==> config.mk <==
export PLATFORM = ihp-sg13g2
export DESIGN_NAME = bus_trmnl_adptr_flat
export DESIGN_NICKNAME = d
export VERILOG_FILES = /design/src/rtl/bus_trmnl_adptr_if.sv /design/src/rtl/bus_trmnl_adptr.sv /design/src/flat_wrapper.sv
export SDC_FILE = /design/constraint.sdc
export NUM_CORES = 1
export LEC_CHECK = 0
export BUFFER_PORTS_ARGS = -buffer_cell sg13g2_buf_2
export CAP_MARGIN = 30
export CORE_MARGIN = 25
export CORE_UTILIZATION = 45
export DETAILED_ROUTE_END_ITERATION = 12
export PLACE_DENSITY = 0.75
export SLEW_MARGIN = 10
export SYNTH_ARGS = -nofsm -noshare
export SYNTH_HDL_FRONTEND = slang
export SYNTH_SLANG_ARGS = --single-unit
==> constraint.sdc <==
create_clock -name clk -period 1.55 [get_ports clk]
set_clock_uncertainty 0.2 [all_clocks]
set_input_delay 0.0775 -clock clk [delete_from_list [all_inputs] [get_ports clk]]
set_output_delay 0.0775 -clock clk [all_outputs]
set_load 0.01 [all_outputs]
==> src/rtl/bus_trmnl_adptr_if.sv <==
// Bus-side port of one terminal: request/pop from the terminal's TX queue,
// push into the terminal's RX queue.
interface bus_trmnl_adptr_if #(
    parameter int pckg_sz = 16
);
    logic               pndng;
    logic               pop;
    logic [pckg_sz-1:0] D_pop;
    logic               push;
    logic [pckg_sz-1:0] D_push;

    // master: the bus/arbiter side
    modport master (input pndng, D_pop, output pop, push, D_push);
    // slave: the terminal adapter
    modport slave  (output pndng, D_pop, input pop, push, D_push);
endinterface

==> src/rtl/bus_trmnl_adptr.sv <==
// Terminal adapter: TX FIFO toward the bus, address-filtered RX FIFO from it.
// Both queues are first-word fall-through with registered flags.
module bus_trmnl_adptr_fifo #(
    parameter int pckg_sz = 16,
    parameter int depth   = 8,
    localparam int AW     = $clog2(depth),
    localparam int CW     = AW + 1
) (
    input  logic               clk,
    input  logic               reset,
    input  logic               wr,
    input  logic [pckg_sz-1:0] wdata,
    input  logic               rd,
    output logic [pckg_sz-1:0] rdata,
    output logic               valid,
    output logic               full,
    output logic [CW-1:0]      cnt,
    output logic               drop
);
    logic [pckg_sz-1:0] mem [depth];
    logic [AW-1:0]      wr_ptr, rd_ptr;
    logic [CW-1:0]      cnt_nxt;
    logic               rd_eff, wr_acc;

    // A read only counts when data is present; a full queue still accepts a
    // write when the same-cycle read frees the slot.
    assign rd_eff = rd && valid;
    assign wr_acc = wr && (!full || rd_eff);
    assign drop   = wr && full && !rd_eff;
    assign rdata  = mem[rd_ptr];

    always_comb begin
        cnt_nxt = cnt;
        case ({wr_acc, rd_eff})
            2'b10:   cnt_nxt = cnt + 1'b1;
            2'b01:   cnt_nxt = cnt - 1'b1;
            default: cnt_nxt = cnt;
        endcase
    end

    always_ff @(posedge clk or negedge reset) begin
        if (!reset) begin
            wr_ptr <= '0;
            rd_ptr <= '0;
            cnt    <= '0;
            valid  <= 1'b0;
            full   <= 1'b0;
        end else begin
            if (wr_acc) wr_ptr <= wr_ptr + 1'b1;
            if (rd_eff) rd_ptr <= rd_ptr + 1'b1;
            cnt   <= cnt_nxt;
            valid <= (cnt_nxt != '0);
            full  <= (cnt_nxt == CW'(depth));
        end
    end

    // Storage is intentionally not reset.
    always_ff @(posedge clk) begin
        if (wr_acc) mem[wr_ptr] <= wdata;
    end
endmodule

module bus_trmnl_adptr #(
    parameter int         pckg_sz   = 16,
    parameter int         depth     = 8,
    parameter logic [7:0] id        = 8'd0,
    parameter logic [7:0] broadcast = 8'hFF,
    localparam int        CW        = $clog2(depth) + 1
) (
    input  logic               clk,
    input  logic               reset,
    input  logic               tx_wr,
    input  logic [pckg_sz-1:0] tx_data,
    output logic               tx_full,
    output logic               tx_ovf,
    input  logic               rx_rd,
    output logic               rx_valid,
    output logic [pckg_sz-1:0] rx_data,
    output logic [CW-1:0]      rx_cnt,
    output logic [7:0]         rx_drop_cnt,
    bus_trmnl_adptr_if.slave   bus
);
    logic [CW-1:0] tx_cnt;
    logic          tx_drop, rx_drop, rx_match;
    logic [7:0]    dst;

    assign dst      = bus.D_push[pckg_sz-1:pckg_sz-8];
    assign rx_match = bus.push && (dst == id || dst == broadcast);

    bus_trmnl_adptr_fifo #(.pckg_sz(pckg_sz), .depth(depth)) u_tx (
        .clk   (clk),
        .reset (reset),
        .wr    (tx_wr),
        .wdata (tx_data),
        .rd    (bus.pop),
        .rdata (bus.D_pop),
        .valid (bus.pndng),
        .full  (tx_full),
        .cnt   (tx_cnt),
        .drop  (tx_drop)
    );

    bus_trmnl_adptr_fifo #(.pckg_sz(pckg_sz), .depth(depth)) u_rx (
        .clk   (clk),
        .reset (reset),
        .wr    (rx_match),
        .wdata (bus.D_push),
        .rd    (rx_rd),
        .rdata (rx_data),
        .valid (rx_valid),
        .full  (),
        .cnt   (rx_cnt),
        .drop  (rx_drop)
    );

    always_ff @(posedge clk or negedge reset) begin
        if (!reset) begin
            tx_ovf      <= 1'b0;
            rx_drop_cnt <= '0;
        end else begin
            tx_ovf <= tx_drop;
            if (rx_drop && rx_drop_cnt != 8'hFF) rx_drop_cnt <= rx_drop_cnt + 1'b1;
        end
    end

    // TX occupancy is tracked for the flags only; no port exposes it.
    logic unused_tx_cnt;
    assign unused_tx_cnt = ^tx_cnt;
endmodule
==> src/flat_wrapper.sv <==
// flat-port wrapper written by rule: the top's interface ports become plain ports
module bus_trmnl_adptr_flat 
#(
    parameter int         pckg_sz   = 16,
    parameter int         depth     = 8,
    parameter logic [7:0] id        = 8'd0,
    parameter logic [7:0] broadcast = 8'hFF,
    localparam int        CW        = $clog2(depth) + 1
)
  (clk, reset, tx_wr, tx_data, tx_full, tx_ovf, rx_rd, rx_valid, rx_data, rx_cnt, rx_drop_cnt, bus_pndng, bus_D_pop, bus_pop, bus_push, bus_D_push);
  bus_trmnl_adptr_if #(.pckg_sz(pckg_sz)) bus_i ();
  input  logic clk;
  input  logic reset;
  input  logic tx_wr;
  input  logic [pckg_sz-1:0] tx_data;
  output logic tx_full;
  output logic tx_ovf;
  input  logic rx_rd;
  output logic rx_valid;
  output logic [pckg_sz-1:0] rx_data;
  output logic [CW-1:0] rx_cnt;
  output logic [7:0] rx_drop_cnt;
  output wire logic [$bits(bus_i.pndng)-1:0] bus_pndng;
  output wire logic [$bits(bus_i.D_pop)-1:0] bus_D_pop;
  input wire logic [$bits(bus_i.pop)-1:0] bus_pop;
  input wire logic [$bits(bus_i.push)-1:0] bus_push;
  input wire logic [$bits(bus_i.D_push)-1:0] bus_D_push;
  assign bus_pndng = bus_i.pndng;
  assign bus_D_pop = bus_i.D_pop;
  assign bus_i.pop = bus_pop;
  assign bus_i.push = bus_push;
  assign bus_i.D_push = bus_D_push;
  bus_trmnl_adptr #(.pckg_sz(pckg_sz), .depth(depth), .id(id), .broadcast(broadcast)) u_core (.clk(clk), .reset(reset), .tx_wr(tx_wr), .tx_data(tx_data), .tx_full(tx_full), .tx_ovf(tx_ovf), .rx_rd(rx_rd), .rx_valid(rx_valid), .rx_data(rx_data), .rx_cnt(rx_cnt), .rx_drop_cnt(rx_drop_cnt), .bus(bus_i));
endmodule
# Word-level counts from Yosys, hierarchy flattened
# Memories as Yosys holds them, arrays and structs flattened.
# Index checks and enable logic that the tools add are counted.
# totals
output_inout_bits,48
ff_bits,33
wordCells,57
mem_count,2
mem_bits_rw,256
input_bits,38
# classes
n_addsub,9
n_mux,6
n_reduce_logical,20
eq_ne,8
# mem_list
name,depth,word_bits,rd,rd_clocked_by_memory_dff,write_ports,line,source
u_core.u_rx.mem,8,16,1,0,1,bus_trmnl_adptr.sv:20,logic [pckg_sz-1:0] mem [depth];
u_core.u_tx.mem,8,16,1,0,1,bus_trmnl_adptr.sv:20,
# ops
operator,count
$pmux 4 s2,2
$add 3x1->3 const B,4
$logic_and 1x1->1,10
$add 4x1->4 const B,2
$add 8x1->8 const B,1
$eq 4x4->1 const B,2
$eq 8x8->1 const B,1
$logic_not 8->1,1
$ne 8x8->1 const B,1
$reduce_bool 4->1,2
$sub 4x1->4 const B,2
$eq 2x1->1 const B,2
$eq 2x2->1 const B,2
$logic_not 1->1,4
$mux 1,4
$logic_or 1x1->1,3

# Longest topological paths before layout
# Gate-level depths: netlist of the first run.
# logic_depth
word_depth,7
mapped_depth,9

# Modules after synthesis
# A second synthesis of the first run with hierarchy kept.
# unflattened
hier_cells,881
hier_area_um2,24539.7
# by_module_without_submodules
mod,instances,area_each_um2,seq_area_each_um2,cells_per_inst
bus_trmnl_adptr_fifo at u_core.u_tx,1,11940.6,6858.4,422
bus_trmnl_adptr_fifo at u_core.u_rx,1,11764.6,6858.4,414
bus_trmnl_adptr,1,834.6,440.9,45

# Least setup slack after synthesis of the first run
# No wires, ideal clock.
# synth_timing
path_type,flip-flop to flip-flop
startpoint,reg u_core.u_tx.valid
endpoint,mem u_core.u_tx.mem[2][10]
n_path_buf,2
t_arrival_ps,1112
period_less_slack_ps,1434
stages_incl_launch_ff,8
slack_ps,116
required_time_ps,1228
setup_time_ps,122
cell_sequence,dfrbpq_1 > nand2_1 > a21oi_2 > nand2_1 > nor3_1 > buf_2 > buf_2 > mux2_1
# synth_via
elab_chain_cells,5
# synth_rtl
item,line,source
start: declaration,bus_trmnl_adptr.sv:15,"output logic valid,"
start signal: assignment,bus_trmnl_adptr.sv:52,valid <= (cnt_nxt != '0);
$logic_and 1x1->1,bus_trmnl_adptr.sv:27,assign rd_eff = rd && valid;
$logic_or 1x1->1,bus_trmnl_adptr.sv:28,assign wr_acc = wr && (!full || rd_eff);
$logic_and 1x1->1,bus_trmnl_adptr.sv:28,
$mux 1,bus_trmnl_adptr.sv:59,if (wr_acc) mem[wr_ptr] <= wdata;
$mux 1 (not written as such),bus_trmnl_adptr.sv:59,
end: declaration,bus_trmnl_adptr.sv:20,
# Every way passes these cells.

# Final worst setup path of the first run
# layout_timing
startpoint,in tx_wr
endpoint,mem u_core.u_tx.mem[0][10]
# layout_via
elab_chain_cells,3
# layout_rtl
item,line,source
start: declaration,flat_wrapper.sv:14,input logic tx_wr;
$logic_and 1x1->1,bus_trmnl_adptr.sv:28,
$mux 1,bus_trmnl_adptr.sv:59,
$mux 1 (not written as such),bus_trmnl_adptr.sv:59,
# Every way passes these cells.

==> reports/results.txt, run 1 <==
Pre-antenna DRT Iters = 4
Area grow syn2layout = 23.9%
GRT Total Usage = 0.0658
CTS root buffer = buf_8
Period utilisation layout = 0.965
Cell row count = 60
Antenna diodes = 0
Longest Clk Path Bufs = 3
Crit path arrival time = 1480 ps
Post-DP HPWL = 29700 um
Worst-path clk slew = 30 ps
Crit-path max cell delay = 380 ps
Seq cells post-synth = 289
Synthesized cell area = 0.0240 sq mm
Final-report hold violation count = 0
FMAX = 0.669 GHz
Slew @ Worst Pin = 275 ps
Placed insts = 1218
Initial Util = 0.460
I/O pins = 86
Vias in the first global route = 8314
Leakage = 1640 nW
Hold path start = u_core.rx_drop_cnt[3]
CP Max Fanout = 6
Drt first-iter violations = 283
Post-synth top area cell = dfrbpq_1
Total CTS buffers = 46
CTS tree = done
Fill count = 2533
Flop2flop setup slack = 60 ps
Number of remaining DRC errors = 0
Power per cell area = 896 mW/mm^2
Final TNS setup = 0 ps
WL final = 40500 um
Min-Delay Path Class = reg2reg
GPL Wtd Cong = 0.493
Grt total ovfl = 0
TAP cells = 0
Max cap viols = 0
Die H = 281 um
Initial antenna violation count = 0
Worst Setup Start Kind = input pin
Setup violators final = 0
Yosys warns = 1
Hold EP = u_core.rx_drop_cnt[3]
Relative slew slack = 0.890
Crit. Startpoint = tx_wr
Max-fanout violation count = 0
CP top delay family = buffers and inverters
Post-Syn Instances = 866
Final net count = 1344
Synth top area share = 0.589
Sequential fraction of the synthesis area = 0.589
Largest net degree at the start of global routing = 9
Fin. max-slew vios = 0
RSZ-0062 raised after global routing = yes
R2R Path Start = u_core.u_tx.valid
Worst setup EP type = flop
DP Worst Slack = -3.65 ps
IO Port Bufs = 85
First-pass GRT wire length = 61500 um
Setup ws final = 54.7 ps
Final std cell area, no fill = 0.0298 sq mm
Routed wire per std cell = 31.0 um
Commonest non-fill, non-tap cell in the layout = dfrbpq_1
Peak supply drop = 0.0109 V
Die area = 0.0790 sq mm
CORE AREA = 0.0523 sq mm
Synth top area cells = dfrbpq_1 59%, mux2_1 20%, mux4_1 10%
Vias = 7558
R2r endpoint = u_core.u_tx.mem[0][10]
Worst hold path depth = 1
Clk sink count = 289
Syn Area/Cell = 27.8 sq um
Clock latency on the worst-skew pair = 300 ps
Crit-path cells = dlygate4sd3_1 > buf_2 > inv_1 > a21oi_2 > nand2_1 > nor3_2 > buf_1 > mux2_1
Vias per cell = 5.77
Share of post-route cells with drive strength above 1 = 0.166
Post-Layout Cell Count = 1309
Slowest cell on crit path = dlygate4sd3_1
Post-route ant nets = 0
Outcome = completed
Cell Area, Placed = 0.0269 sq mm
Die width = 281 um
Most frequent cells in the layout = 286 x dfrbpq_1, 271 x mux2_1, 256 x tiehi
Min Tclk post-route = 1500 ps
Buf/Inv on CP = 4
Kind of critical path = in2reg
Htree depth = 3
WP data required = 1530 ps
Worst-case reg-to-reg path depth = 6
Cell variety after synth = 34
-- per-layer routing --
layer,GRT usage,vias up,routed length [um]
Metal1,-,4078,-
Metal5,0,-,0
Metal4,0,0,648
Metal3,0.101,69,16900
Metal2,0.169,3411,23000
-- final cells by class --
cell class	count	area (sq um)	share of cell area
repair buffers	225	2640	0.0886
tie cells	256	1860	0.0624
multi-input cells	477	8990	0.302
flip-flops and latches	289	14200	0.475
clock buffers	50	2070	0.0696
inverters	11	59.9	0.00201
clock inverters	1	5.44	0.000183
-- worst register-to-register path: stages, from the launching register on --
cell	delay (ps)
dfrbpq_1	190
nand2_1	90
a21oi_2	140
nand2_1	170
nor3_2	140
buf_1	230
mux2_1	210
-- cell families (layout without fill, tap and decap cells) --
family,count (synthesis),in the layout,share of synthesized area
compound gates,35,35,0.0170
xor+xnor,25,25,0.0151
buf+inv,99,287,0.0377
flops,289,289,0.589
mux,335,335,0.306
other cells,1,256,0.000302
simple gates,82,82,0.0347
-- cells in the mapped netlist --
cell type  number
a21o_1         23
a21oi_1         3
a21oi_2         1
a22oi_1         1
and2_1          8
and3_1          2
and4_1          4
buf_1          50
buf_2          19
buf_4          15
buf_8           4
dfrbpq_1      289
inv_1          11
mux2_1        271
mux4_1         64
nand2_1        16
nand2b_1        6
nand3_1        10
nand3b_1        2
nand4_1         8
nor2_1          2
nor2_2          3
nor2b_1         2
nor3_1          3
nor3_2          1
nor4_1          2
nor4_2          3
o21ai_1         7
or2_1           6
or3_1           2
or4_1           2
tiehi           1
xnor2_1        22
xor2_1          3
-- power by group --
group	switching (mW)	internal (mW)
sequential	0.778	12.8
combinational	2.29	4.37
clock	2.16	4.26
total	5.22	21.5
-- state kept, by name, indices dropped and copies added, names as in the netlist, 3 cells and up --
register            flops
u_core.rx_drop_cnt      8
u_core.u_tx.wr_ptr      3
u_core.u_tx.rd_ptr      3
u_core.u_rx.mem       128
u_core.u_tx.cnt         4
u_core.u_rx.rd_ptr      3
u_core.u_tx.mem       128
u_core.u_rx.cnt         4
u_core.u_rx.wr_ptr      3
-- worst max path at each step --
stage               cells past startpoint                      to  slack (ps)
floorplan                               7  u_core.u_tx.mem[2][10]         120
global placement                        6   u_core.u_tx.mem[2][1]          20
detailed placement                      6   u_core.u_tx.mem[2][4]          -4
CTS                                     5           bus_D_pop[11]         -10
global route                            6  u_core.u_tx.mem[0][15]         -20
finish                                  8  u_core.u_tx.mem[0][10]          50
-- what timing repair did --
| action | CTS | global route |
|---|---|---|
| setup buffers | 1 | 6 |
| pin swaps | 0 | 1 |
| hold buffers | 33 | 0 |
| hold endpoints to repair | 247 | 0 |
| cloned | 0 | 0 |
| gates resized for setup | 10 | 32 |
| setup endpoints to repair | 29 | 77 |
-- metrics by stage --
step	hold slack (ps)	util	total power, mW
after floorplan	-27.0	-	18.2
after global placement	80.7	0.514	19.9
after detailed placement	86.1	0.514	20.0
after CTS	94.6	0.566	26.6
after global routing	119	0.570	27.7
final	91.3	0.570	26.7
Note: power is estimated with default switching activity, not from simulation.
==> inputs of run 2 (changes only) <==
--- a/config.mk
+++ b/config.mk
@@ -5,12 +5,12 @@
 export SDC_FILE = /design/constraint.sdc
 export NUM_CORES = 1
 export LEC_CHECK = 0
-export BUFFER_PORTS_ARGS = -buffer_cell sg13g2_buf_2
+export BUFFER_PORTS_ARGS = -buffer_cell sg13g2_buf_1
 export CAP_MARGIN = 30
 export CORE_MARGIN = 25
-export CORE_UTILIZATION = 45
+export CORE_UTILIZATION = 60
 export DETAILED_ROUTE_END_ITERATION = 12
-export PLACE_DENSITY = 0.75
+export PLACE_DENSITY = 0.93
 export SLEW_MARGIN = 10
 export SYNTH_ARGS = -nofsm -noshare
 export SYNTH_HDL_FRONTEND = slang
==> reports/results.txt, run 2 (same netlist as run 1, synthesis figures left out) <==
Worst hold path depth = 4 (+3)
Drt first-iter violations = 635 (+120%)
Setup violators final = 7 (+7)
I/O pins = 86 (unchanged)
Final net count = 1342 (-0.15%)
Placed insts = 1213 (-0.41%)
RSZ-0062 raised after global routing = yes
Worst Setup Start Kind = flop
R2R Path Start = u_core.u_tx.full
GRT Total Usage = 0.0976 (+0.0318)
Htree depth = 3 (unchanged)
Crit path arrival time = 1660 ps (+180 ps)
Max-fanout violation count = 0 (unchanged)
Initial Util = 0.612 (+0.152)
Post-route ant nets = 0 (unchanged)
Vias = 8760 (+16%)
Initial antenna violation count = 0 (unchanged)
Slew @ Worst Pin = 329 ps (+54.1 ps)
Max cap viols = 0 (unchanged)
Area grow syn2layout = 23.2%
Worst-case reg-to-reg path depth = 6 (unchanged)
Final-report hold violation count = 0 (unchanged)
GPL Wtd Cong = 0.518 (+5.1%)
Metal2 Use GR = 0.263 (+0.0938)
Relative slew slack = 0.869 (-0.0216)
Worst-path clk slew = 30 ps (about the same)
Most frequent cells in the layout = 286 x dfrbpq_1, 269 x mux2_1, 256 x tiehi
Capture point of the worst path = u_core.u_tx.full
Power per cell area = 917 mW/mm^2 (+2.3%)
R2r endpoint = u_core.u_tx.full
Number of remaining DRC errors = 0 (unchanged)
Metal4 usage = 0.00773 (+0.00773)
Period utilisation layout = 1.07 (+0.110)
Min Tclk post-route = 1670 ps (+171 ps)
Vias in the first global route = 8969 (+7.9%)
WP data required = 1540 ps (about the same)
Cell Area, Placed = 0.0266 sq mm (-1.1%)
Longest Clk Path Bufs = 3 (unchanged)
Die H = 250 um (-11%)
IO Port Bufs = 85 (unchanged)
Pre-antenna DRT Iters = 5 (+1)
Commonest non-fill, non-tap cell in the layout = dfrbpq_1
Flop2flop setup slack = -120 ps (-180 ps)
First-pass GRT wire length = 70200 um (+14%)
CP Max Fanout = 3 (-3)
Post-DP HPWL = 30600 um (+2.8%)
Final std cell area, no fill = 0.0296 sq mm (-0.61%)
CTS tree = done
Clock latency on the worst-skew pair = 310 ps (about the same)
Failing checks = setup timing
Cell row count = 52 (-13%)
Fill count = 1245 (-51%)
Peak supply drop = 0.0187 V (+72%)
Die area = 0.0626 sq mm (-21%)
Final TNS setup = -278 ps (-278 ps)
FMAX = 0.600 GHz (-10%)
Largest net degree at the start of global routing = 9 (unchanged)
Routed wire per std cell = 38.7 um (+25%)
Crit. Startpoint = u_core.u_tx.full
Min-Delay Path Class = in2reg
GR Util Metal3 = 0.135 (+0.0334)
Clk sink count = 289 (unchanged)
Vias per cell = 6.70 (+16%)
Grt total ovfl = 0 (unchanged)
Worst setup EP type = flop
Die width = 250 um (-11%)
Outcome = complete, but fails checks
Largest regs = u_core.u_rx.mem: 128 flops, u_core.u_tx.mem: 128 flops, u_core.rx_drop_cnt: 8 flops
Share of post-route cells with drive strength above 1 = 0.104 (-0.0617)
Kind of critical path = reg2reg
WL final = 50500 um (+25%)
Fin. max-slew vios = 0 (unchanged)
Post-Layout Cell Count = 1307 (-0.15%)
CTS root buffer = buf_8
CORE AREA = 0.0392 sq mm (-25%)
Total CTS buffers = 46 (unchanged)
TAP cells = 0 (unchanged)
Antenna diodes = 0 (unchanged)
Leakage = 888 nW (-46%)
Setup ws final = -116 ps (-171 ps)
Global routing's busiest layer = Metal2
Final Total Pwr = 27.1 mW (+1.7%)
==> run 2: changes by cell type in the layout (fill, tap and decap cells not counted), moves of 2 or more <==
cell | before | now
buf_1 | 41 | 127
buf_2 | 115 | 29
buf_4 | 17 | 14
buf_8 | 25 | 27
mux2_1 | 271 | 269
mux2_2 | 0 | 2
nand2_1 | 15 | 11
nand2_2 | 1 | 5
==> run 2: through the flow <==
| step | setup WS [ps] | util | hold WS (ps) |
|---|---|---|---|
| after CTS | 6.30 | 0.746 | 16.6 |
| final | -116 | 0.754 | 41.8 |
| after detailed placement | -64.0 | 0.676 | 91.4 |
| after global placement | -29.3 | 0.676 | 78.2 |
| after global routing | -168 | 0.754 | 22.7 |
| after floorplan | 116 | - | -27.0 |
==> run 2: where the power goes <==
part / total, mW / internal, mW / switching, mW
clock: 6.51 / 4.26 / 2.26
sequential: 13.8 / 12.8 / 0.919
combinational: 6.87 / 4.24 / 2.63
==> run 2: timing repair <==
item                       CTS  global route
gates resized for setup     24            41
hold buffers                33             0
pin swaps                    0            10
setup buffers                1            10
hold endpoints to repair   223             0
setup endpoints to repair   53           174
==> run 2: layout make-up <==
cell class,count,area (sq um),share of cell area
timing repair buffer,223,2440,0.0825
sequential,289,14200,0.478
multi-input combinational,477,9000,0.304
clock inverter,1,5.44,0.000184
clock buffer,50,2070,0.0700
tie,256,1860,0.0628
inverter,11,59.9,0.00202
==> run 2: worst min path at each step <==
stage / startpoint / end / slack [ps]
final: bus_pop / u_core.tx_ovf / 40
after global routing: bus_pop / u_core.tx_ovf / 20
after CTS: bus_pop / u_core.tx_ovf / 20
after detailed placement: u_core.rx_drop_cnt[4] / u_core.rx_drop_cnt[4] / 90
after global placement: u_core.rx_drop_cnt[3] / u_core.rx_drop_cnt[3] / 80
after floorplan: reset / u_core.rx_drop_cnt[0] / -30
==> run 2: per-layer routing <==
metal | part of all wire | routed length [um] | vias to the layer above
Metal5 | 0.00099 | 50 | -
Metal4 | 0.069 | 3500 | 5
Metal3 | 0.38 | 19300 | 411
Metal2 | 0.55 | 27600 | 4274
Metal1 | - | - | 4070
==> run 2: worst max-delay path, stage by stage, from the launching register on <==
cell and delay, ps:
dfrbpq_1 210, buf_1 120, nand3b_1 200, or3_1 230
and3_1 130, nor4_1 290, and2_1 160
